`src/rtl/m_alu_pkg.sv`:
```
// -----------------------------------------------------------------------------
// m_alu_pkg
// Shared definitions for the ALU arbiter slice:
//   - 4-bit ALU selector encodings for the supported operations
//   - arbiter FSM state encoding
//   - is_legal_sel(): 1 when a selector names a supported operation
// -----------------------------------------------------------------------------
package m_alu_pkg;

    localparam int unsigned DATA_W = 32;
    localparam int unsigned SEL_W  = 4;

    localparam logic [SEL_W-1:0] SEL_AND = 4'b0000;
    localparam logic [SEL_W-1:0] SEL_OR  = 4'b0001;
    localparam logic [SEL_W-1:0] SEL_ADD = 4'b0010;
    localparam logic [SEL_W-1:0] SEL_SUB = 4'b0110;
    localparam logic [SEL_W-1:0] SEL_SLT = 4'b0111;
    localparam logic [SEL_W-1:0] SEL_NOR = 4'b1100;

    typedef enum logic [1:0] {
        ST_IDLE = 2'd0,
        ST_EXEC = 2'd1,
        ST_RESP = 2'd2
    } state_t;

    function automatic logic is_legal_sel(input logic [SEL_W-1:0] sel);
        logic legal;
        case (sel)
            SEL_AND, SEL_OR, SEL_ADD, SEL_SUB, SEL_SLT, SEL_NOR: legal = 1'b1;
            default:                                             legal = 1'b0;
        endcase
        return legal;
    endfunction

endpackage

```
`src/rtl/m_alu_arbiter_alu.sv`:
```
// -----------------------------------------------------------------------------
// m_alu_arbiter_alu
// Purely combinational 32-bit ALU shared by both arbiter ports.
// Ports:
//   a, b     in  32  operands
//   sel      in  4   operation selector
//   result   out 32  operation result (0 for unsupported selectors)
//   zero     out 1   result == 0
//   illegal  out 1   selector is not a supported operation
// -----------------------------------------------------------------------------
module m_alu_arbiter_alu
    import m_alu_pkg::*;
(
    input  logic [DATA_W-1:0] a,
    input  logic [DATA_W-1:0] b,
    input  logic [SEL_W-1:0]  sel,
    output logic [DATA_W-1:0] result,
    output logic              zero,
    output logic              illegal
);

    always_comb begin
        result  = '0;
        illegal = ~is_legal_sel(sel);
        case (sel)
            SEL_AND: result = a & b;
            SEL_OR:  result = a | b;
            SEL_ADD: result = a + b;
            SEL_SUB: result = a - b;
            // Unsigned compare, result is 0 or 1.
            SEL_SLT: result = {{(DATA_W-1){1'b0}}, (a < b)};
            SEL_NOR: result = ~(a | b);
            default: result = '0;
        endcase
        zero = (result == '0);
    end

endmodule

```
`src/rtl/m_alu_arbiter.sv`:
```
// -----------------------------------------------------------------------------
// m_alu_arbiter
// Round-robin arbiter sharing one ALU between two requesters. Operands are
// registered on acceptance, the ALU result is registered one cycle later and
// held on the response port until the owning requester consumes it.
// Ports:
//   clk, reset               clock, synchronous active-high reset
//   req_valid/req_ready [2]  request handshake, bit i = port i
//   req_a*/req_b*/req_sel*   operands and selector for port 0 / port 1
//   rsp_valid/rsp_ready [2]  response handshake, only the owner bit is used
//   rsp_result/zero/illegal  registered ALU outputs, shared by both ports
//   busy                     FSM is not idle
//   cnt0, cnt1               saturating completed-operation counters
// -----------------------------------------------------------------------------
module m_alu_arbiter
    import m_alu_pkg::*;
#(
    parameter int CNT_W     = 16,
    parameter int INIT_PRIO = 0
) (
    input  logic              clk,
    input  logic              reset,
    input  logic [1:0]        req_valid,
    output logic [1:0]        req_ready,
    input  logic [DATA_W-1:0] req_a0,
    input  logic [DATA_W-1:0] req_a1,
    input  logic [DATA_W-1:0] req_b0,
    input  logic [DATA_W-1:0] req_b1,
    input  logic [SEL_W-1:0]  req_sel0,
    input  logic [SEL_W-1:0]  req_sel1,
    output logic [1:0]        rsp_valid,
    input  logic [1:0]        rsp_ready,
    output logic [DATA_W-1:0] rsp_result,
    output logic              rsp_zero,
    output logic              rsp_illegal,
    output logic              busy,
    output logic [CNT_W-1:0]  cnt0,
    output logic [CNT_W-1:0]  cnt1
);

    localparam logic             PRIO_RST = (INIT_PRIO != 0);
    localparam logic [CNT_W-1:0] CNT_MAX  = {CNT_W{1'b1}};

    state_t              state_q, state_d;
    logic                prio_q;
    logic                owner_q;
    logic [DATA_W-1:0]   a_q, b_q;
    logic [SEL_W-1:0]    sel_q;
    logic [DATA_W-1:0]   result_q;
    logic                zero_q, illegal_q;
    logic [CNT_W-1:0]    cnt_q [2];

    logic [DATA_W-1:0]   alu_result;
    logic                alu_zero, alu_illegal;

    // Arbitration: a lone valid port wins; on contention the priority port wins.
    logic                grant_id;
    logic                accept;
    logic                rsp_hs;

    always_comb begin
        case (req_valid)
            2'b01:   grant_id = 1'b0;
            2'b10:   grant_id = 1'b1;
            default: grant_id = prio_q;
        endcase
    end

    assign accept = (state_q == ST_IDLE) && (|req_valid);
    assign rsp_hs = (state_q == ST_RESP) && rsp_ready[owner_q];

    // ---------------- FSM: state register ----------------
    always_ff @(posedge clk) begin
        if (reset) begin
            state_q <= ST_IDLE;
        end else begin
            state_q <= state_d;
        end
    end

    // ---------------- FSM: next state ----------------
    always_comb begin
        state_d = state_q;
        case (state_q)
            ST_IDLE: if (accept) state_d = ST_EXEC;
            ST_EXEC: state_d = ST_RESP;
            ST_RESP: if (rsp_hs) state_d = ST_IDLE;
            default: state_d = ST_IDLE;
        endcase
    end

    // ---------------- FSM: outputs ----------------
    always_comb begin
        req_ready = 2'b00;
        rsp_valid = 2'b00;
        busy      = (state_q != ST_IDLE);
        case (state_q)
            ST_IDLE: if (accept) req_ready[grant_id] = 1'b1;
            ST_RESP: rsp_valid[owner_q] = 1'b1;
            default: ;
        endcase
    end

    // ---------------- Datapath registers ----------------
    always_ff @(posedge clk) begin
        if (reset) begin
            prio_q    <= PRIO_RST;
            owner_q   <= 1'b0;
            a_q       <= '0;
            b_q       <= '0;
            sel_q     <= '0;
            result_q  <= '0;
            zero_q    <= 1'b0;
            illegal_q <= 1'b0;
        end else begin
            if (accept) begin
                owner_q <= grant_id;
                prio_q  <= ~grant_id;
                a_q     <= grant_id ? req_a1   : req_a0;
                b_q     <= grant_id ? req_b1   : req_b0;
                sel_q   <= grant_id ? req_sel1 : req_sel0;
            end
            if (state_q == ST_EXEC) begin
                result_q  <= alu_result;
                zero_q    <= alu_zero;
                illegal_q <= alu_illegal;
            end
        end
    end

    m_alu_arbiter_alu u_alu (
        .a       (a_q),
        .b       (b_q),
        .sel     (sel_q),
        .result  (alu_result),
        .zero    (alu_zero),
        .illegal (alu_illegal)
    );

    // ---------------- Per-port saturating completion counters ----------------
    generate
        for (genvar gi = 0; gi < 2; gi++) begin : g_cnt
            localparam logic PORT_ID = (gi != 0);
            always_ff @(posedge clk) begin
                if (reset) begin
                    cnt_q[gi] <= '0;
                end else if (rsp_hs && (owner_q == PORT_ID) && (cnt_q[gi] != CNT_MAX)) begin
                    cnt_q[gi] <= cnt_q[gi] + 1'b1;
                end
            end
        end
    endgenerate

    assign cnt0        = cnt_q[0];
    assign cnt1        = cnt_q[1];
    assign rsp_result  = result_q;
    assign rsp_zero    = zero_q;
    assign rsp_illegal = illegal_q;

endmodule

```
`config.mk`:
```
export PLATFORM = asap7
export DESIGN_NAME = m_alu_arbiter
export DESIGN_NICKNAME = d
export VERILOG_FILES = /design/src/rtl/m_alu_pkg.sv /design/src/rtl/m_alu_arbiter_alu.sv /design/src/rtl/m_alu_arbiter.sv
export SDC_FILE = /design/constraint.sdc
export NUM_CORES = 1
export LEC_CHECK = 0
export BUFFER_PORTS_ARGS = -buffer_cell BUFx2_ASAP7_75t_R
export CORE_UTILIZATION = 55
export CORNER = BC
export CTS_CLUSTER_SIZE = 24
export DETAILED_ROUTE_END_ITERATION = 8
export PLACE_DENSITY = 0.79
export SLEW_MARGIN = 25
export SYNTH_ARGS = -nofsm -noshare
export SYNTH_HDL_FRONTEND = slang
export SYNTH_SLANG_ARGS = --single-unit
```
`constraint.sdc`:
```
# times in ps, capacitances in fF
create_clock -name clk -period 440 [get_ports clk]
set_clock_uncertainty 20 [all_clocks]
set_input_delay 88 -clock clk [delete_from_list [all_inputs] [get_ports clk]]
set_output_delay 88 -clock clk [all_outputs]
set_load 2 [all_outputs]
```
==> metrics.txt, run 1 <==
die area slightly above 400 µm²; largest cells by area after synthesis DFFHQNx1 22%, AND2x2 6.5%, OA211x2 5.3%, XNOR2x2 5.2%, AO222x2 4.7%; number of remaining DRC errors 0; wirelength, routed 4.52 mm; Synth Register Bits 138; Setup CP Type flip-flop to flip-flop; Top FF cell, synth DFFHQNx1; most frequent cells in the layout 212 x BUFx2, 148 x INVx1, 138 x DFFHQNx1, 135 x AND2x2, 92 x NAND2x1; Mapped Avg Cell Area 0.122 µm²; Antenna Cells 0; Antenna Nets Post-Route 0; Placed Area between 150 and 200 µm²; TritonCTS Buffers 17; Ys Warns 1; Worst Tran Pin Value approximately 210 ps; chip width approximately 20 µm; WL per Instance 2.57 µm; setup TNS 0 ps; total chip power 0.00222 W; root buffer cell BUFx4; DR vias/cell approximately 8.5; clk sinks around 140; CTS max path bufs 2; Syn Inst Count around 1500; crit start category flip-flop; GRT Total Usage a little over an eighth; HP Class flip-flop to flip-flop; slew margin rel. between 30% and 40%; post-synth top area cell DFFHQNx1; GRT overflow 0; fmax around 2500 MHz; cts repair resizes 0; number of global-route vias before repair 13200; setup repair after global routing missed its margin no; initial DRC count 415; Top Ports 213; DIE HEIGHT 20.1 µm; TritonCTS clock tree built; Netlist cell types 53; core area ~320 µm²; Data required, critical path roughly 470 ps; CP arrival approximately 440 ps; final hold vios 0; input/output buffers between 200 and 250; MaxCap Viol Count 0; Post-CTS Hold Fix Bufs 0; largest net degree at the start of global routing about 120; PwrDens 11100 mW/mm²; CP Max Fanout 7; Clock Latency Late Sink around 65 ps; 1st-pass router iterations 4; vias ~15000; Final Util between 60% and 70%; Max Slew Vio Count 0; Reg clk slew, reported paths ~13 ps; Syn-to-layout area delta 9.86%; first-pass GRT wire length between 6 and 7 mm; status complete, no violations; min Tclk post-route around 400 ps; Final HPWL DP between 3 and 4 mm; Cell Area, Synth between 150 and 200 µm²; syn nets ~1600; Initial Utilization 56.1%; worst hold slack about 16 ps; maximum VDD drop roughly 5.2 mV; post-CTS setup buffers 0; post-synthesis sequential area ratio about 22%; area share of the largest cell type after synthesis about 22%; commonest non-fill, non-tap cell in the layout BUFx2; H-tree depth 4; async set or reset register ratio after synthesis 0%; nature of the critical path endpoint flip-flop; share of layout cells above drive strength 1 between 50% and 60%; Pleak 136 nW; gpl congestion around 0.64; final instance area slightly below 200 µm²; Final setup viols 0; period utilization 91.1%; num rows 66; final net count between 1500 and 2000
[through the flow]
stage	setup WS, ps	cells
3_5_place_dp	41.8	1724
6_report	39.0	1756
3_3_place_gp	45.4	1724
4_1_cts	41.4	1756
5_1_grt	34.2	1756
2_1_floorplan	56.1	1487
[power breakdown]
group          switching, W  leakage, nW  internal, W
clock              0.000243         5.77     0.000335
sequential        0.0000695         22.5     0.000537
combinational      0.000505          107     0.000527
[layer usage]
metal	wire, µm	up-vias	global-route usage, %
M2	1610	8002	30.9
M1	-	5600	-
M4	589	189	3.40
M7	0	-	0
M6	3	0	0
M5	176	2	3.56
M3	2140	1213	26.0
[flip-flops by register name (all words and copies together), names as in the netlist]
register	flops
state_q	2
sel_q	4
cnt_q	32
rsp_illegal	1
b_q	32
owner_q	1
prio_q	1
rsp_zero	1
rsp_result	32
a_q	32
[final cells by class]
cell class | instances | area [µm²]
multi-input combinational | 1071 | 123
inverter | 149 | 6.53
tap | 132 | 3.85
clock inverter | 11 | 2.55
sequential | 138 | 40.2
clock buffer | 21 | 4.80
fill | 1707 | 124
timing repair buffer | 234 | 17.4
[cell usage after synthesis, types with 20 or more instances]
cell type / n
INVx1: 149
DFFHQNx1: 138
AND2x2: 135
BUFx2: 100
NAND2x1: 93
AO21x1: 85
OA211x2: 82
OA21x2: 61
XNOR2x2: 59
AND3x1: 58
OR2x2: 56
AO222x2: 49
MAJx2: 42
OR3x1: 37
OR4x1: 34
XOR2x2: 29
AOI21x1: 27
AO221x1: 25
OA22x2: 23
AOI211x1: 22
NOR2x1: 20
[worst paths after layout]
kind,startpoint,cells past startpoint,to,slack (ps)
max reg2reg,b_q[1],13,rsp_zero,39
min reg2reg,cnt_q[1][15],1,cnt_q[1][15],16
max,b_q[1],13,rsp_zero,39
min,cnt_q[1][15],1,cnt_q[1][15],16
[critical path, stage by stage (launching register included)]
cell	delay [ps]
DFFHQNx1	51
INVx1	29
FAx1	30
MAJx2	26
MAJx2	25
XOR2x2	22
AOI22x1	10
OA21x2	19
AND5x1	28
AND4x2	26
AND4x2	26
AND5x2	28
AND5x1	29
AO32x2	21
[kinds of logic (layout without fill, tap and decap cells)]
kind of cell / count (synthesis) / count (layout) / share of synthesized area (%)
AOI/OAI and AO/OA: 452 / 452 / 32.0
xor gates and xnor gates: 94 / 94 / 8.38
adders and majority gates: 44 / 44 / 3.27
buffers and inverters: 278 / 415 / 9.60
DFF: 138 / 138 / 22.2
and+or+nand+nor: 481 / 481 / 24.5
Power figures use the tool's default switching activity.
==> inputs of run 2 (changes only) <==
- CELL_PAD_IN_SITES_DETAIL_PLACEMENT: not set -> 1
- CELL_PAD_IN_SITES_GLOBAL_PLACEMENT: not set -> 1
- CORE_UTILIZATION: 55 -> 46
- PLACE_DENSITY: 0.79 -> not set
- PLACE_DENSITY_LB_ADDON: not set -> 0.1
==> run 2 against run 1 <==
Wire length is 14% higher. Sequential share of layout area about the same. Non-clock buffer count rose by 1. Highest routed layer is now M5. Worst hold slack better by 0.37 ps. First-iteration DRC count is 9.9% lower. Critical path depth did not move. Final cell count increased by 0.85%. Register-to-register slack worse by 2 ps. Sequential cell count is the same. Design area barely moved.
==> metrics.txt, run 2 (synthesis results as in run 1) <==
setup repair after global routing missed its margin no (unchanged); core area 390 µm² (was 322 µm²); worst setup margin 36.6 ps (was 39.0 ps); Seq pwr share 27.1% (was 27.4%); Antenna Nets Post-Route 0 (unchanged); post-CTS setup buffers 0 (unchanged); WL per Instance 2.90 µm (was 2.57 µm); switching part of the total 35.9% (was 36.9%); initial DRC count 374 (was 415); H-tree depth 4 (unchanged); critical path's top delay family simple AND/OR/NAND/NOR gates (unchanged); commonest non-fill, non-tap cell in the layout BUFx2 (unchanged); share of layout cells above drive strength 1 51.4% (about the same); GRT overflow 0 (unchanged); clk sinks 138 (unchanged); DR vias/cell 8.45 (was 8.55); Setup CP Type flip-flop to flip-flop (unchanged); CTS max path bufs 2 (unchanged); wirelength, routed 5.13 mm (was 4.52 mm); HP Class flip-flop to flip-flop (unchanged); Worst Tran Pin Value 190 ps (was 206 ps); chip width 21.8 µm (was 20.1 µm); Data required, critical path 476 ps (was 475 ps); die area 477 µm² (was 406 µm²); crit start category flip-flop (unchanged); vias 15000 (about the same); Final setup viols 0 (unchanged); first-pass GRT wire length 7.74 mm (was 6.88 mm); Syn-to-layout area delta 9.76% (was 9.86%); cells along the critical path INVx1 -> FAx1 -> MAJx2 -> MAJx2 -> XOR2x2 -> AOI22x1 -> OA21x2 -> AND5x1 -> AND4x2 -> AND4x2 -> AND5x2 -> AND5x1 -> AO32x2 (unchanged); Post-CTS Hold Fix Bufs 0 (unchanged); setup TNS 0 ps (unchanged); delay of the slowest critical-path stage 50 ps (was 51 ps); root buffer cell BUFx4 (unchanged); largest net degree at the start of global routing 123 (unchanged); fill count 2753 (was 1707); nature of the critical path endpoint flip-flop (unchanged); number of remaining DRC errors 0 (unchanged); min Tclk post-route 403 ps (was 401 ps); Clock Power Share 26.2% (was 26.1%); TritonCTS Buffers 17 (unchanged); GRT Total Usage 12.9% (was 13.1%); Slowest cell on crit path DFFHQNx1 (unchanged); Max Slew Vio Count 0 (unchanged); Top Ports 213 (unchanged); TritonCTS clock tree built (unchanged); DIE HEIGHT 21.8 µm (was 20.1 µm); power share of the combinational group 46.7% (was 46.6%); Clock Latency Late Sink 70 ps (was 65 ps); Int Pwr 0.00143 W (was 0.00140 W); pre-CTS WS 40.9 ps (was 41.8 ps); maximum VDD drop 3.58 mV (was 5.23 mV); Pleak 136 nW (about the same); gpl congestion 0.608 (was 0.640); Initial Utilization 46.5% (was 56.1%); Antenna Cells 0 (unchanged); final hold vios 0 (unchanged); buffer and inverter count on the worst path 1 (unchanged); CP arrival 439 ps (was 436 ps); cts repair resizes 0 (unchanged); final net count 1756 (was 1755); WL M3 2.49 mm (was 2.14 mm); switching power 0.000804 W (was 0.000818 W); period utilization 91.7% (was 91.1%); number of global-route vias before repair 13800 (was 13200); most frequent cells in the layout 213 x BUFx2, 148 x INVx1, 138 x DFFHQNx1, 135 x AND2x2, 92 x NAND2x1 (was 212 x BUFx2, 148 x INVx1, 138 x DFFHQNx1, 135 x AND2x2, 92 x NAND2x1); r2r setup slk 37 ps (was 39 ps); input/output buffers 212 (unchanged); PwrDens 11300 mW/mm² (was 11100 mW/mm²); slew margin rel. 40.6% (was 35.7%); 1st-pass router iterations 4 (unchanged); status complete, no violations (unchanged); fmax 2480 MHz (was 2490 MHz); CP Max Fanout 7 (unchanged); Reg clk slew, reported paths 12 ps (was 13 ps); routed wl M4 426 µm (was 589 µm); num rows 73 (was 66); MaxCap Viol Count 0 (unchanged); Final HPWL DP 3.97 mm (was 3.43 mm); M2 wire length 2.07 mm (was 1.61 mm)
## run 2: changes by cell type in the layout (fill, tap and decap cells not counted)
cell,change
BUFx3,+1
INVx6,-1
BUFx12,+2
BUFx2,+1
BUFx4f,+2
INVx5,+1
CKINVDCx6p67,-3
INVx3,-1
CKINVDCx8,-1
## run 2: cell type report
type	instances	area, µm²	share of cell area (%)
Multi-Input combinational cell	1071	123	62.1
Timing Repair Buffer	235	17.5	8.82
Sequential cell	138	40.2	20.3
Clock inverter	6	1.09	0.551
Clock buffer	26	5.57	2.80
Inverter	149	6.53	3.29
Tap cell	146	4.26	2.14
## run 2: power groups by stage
stage	Sequential, W	Clock, W	Combinational, W
4_1_cts	0.000606	0.000593	0.00104
2_1_floorplan	0.000576	0	0.000960
3_5_place_dp	0.000620	0	0.00104
3_3_place_gp	0.000619	0	0.00103
6_report	0.000606	0.000587	0.00105
5_1_grt	0.000610	0.000611	0.00108
## run 2: path summary, 6_finish.rpt
kind              depth (start not counted)    startpoint      endpoint
hold reg to reg                           1  cnt_q[1][15]  cnt_q[1][15]
setup / recovery                         13        b_q[1]      rsp_zero
setup reg to reg                         13        b_q[1]      rsp_zero
hold / removal                            1  cnt_q[1][15]  cnt_q[1][15]
## run 2: per-layer routing
metal | up-vias | share of wire, % | GRT usage (%)
M1 | 5603 | - | -
M2 | 8381 | 40 | 30.1
M4 | 162 | 8.3 | 3.39
M6 | 0 | 0 | 0
M5 | 0 | 2.9 | 2.95
M3 | 817 | 49 | 25.9
M7 | - | 0 | 0
## run 2: metrics by stage
stage / total power, W / util (%) / std cells / instance area [µm²] / hold WS, ps
2_1_floorplan: 0.00154 / - / 1487 / 181 / 15.4
3_3_place_gp: 0.00165 / 49.3 / 1739 / 192 / 16.1
3_5_place_dp: 0.00166 / 49.3 / 1739 / 192 / 16.8
4_1_cts: 0.00224 / 51.0 / 1771 / 199 / 17.1
5_1_grt: 0.00230 / 51.0 / 1771 / 199 / 18.0
6_report: 0.00224 / 51.0 / 1771 / 199 / 16.6
## run 2: worst register-to-register path, stage by stage, from the launching register on
cell and delay, ps:
DFFHQNx1 50, INVx1 29, FAx1 30, MAJx2 27, MAJx2 25, XOR2x2 22, AOI22x1 10, OA21x2 18
AND5x1 28, AND4x2 26, AND4x2 26, AND5x2 28, AND5x1 29, AO32x2 21
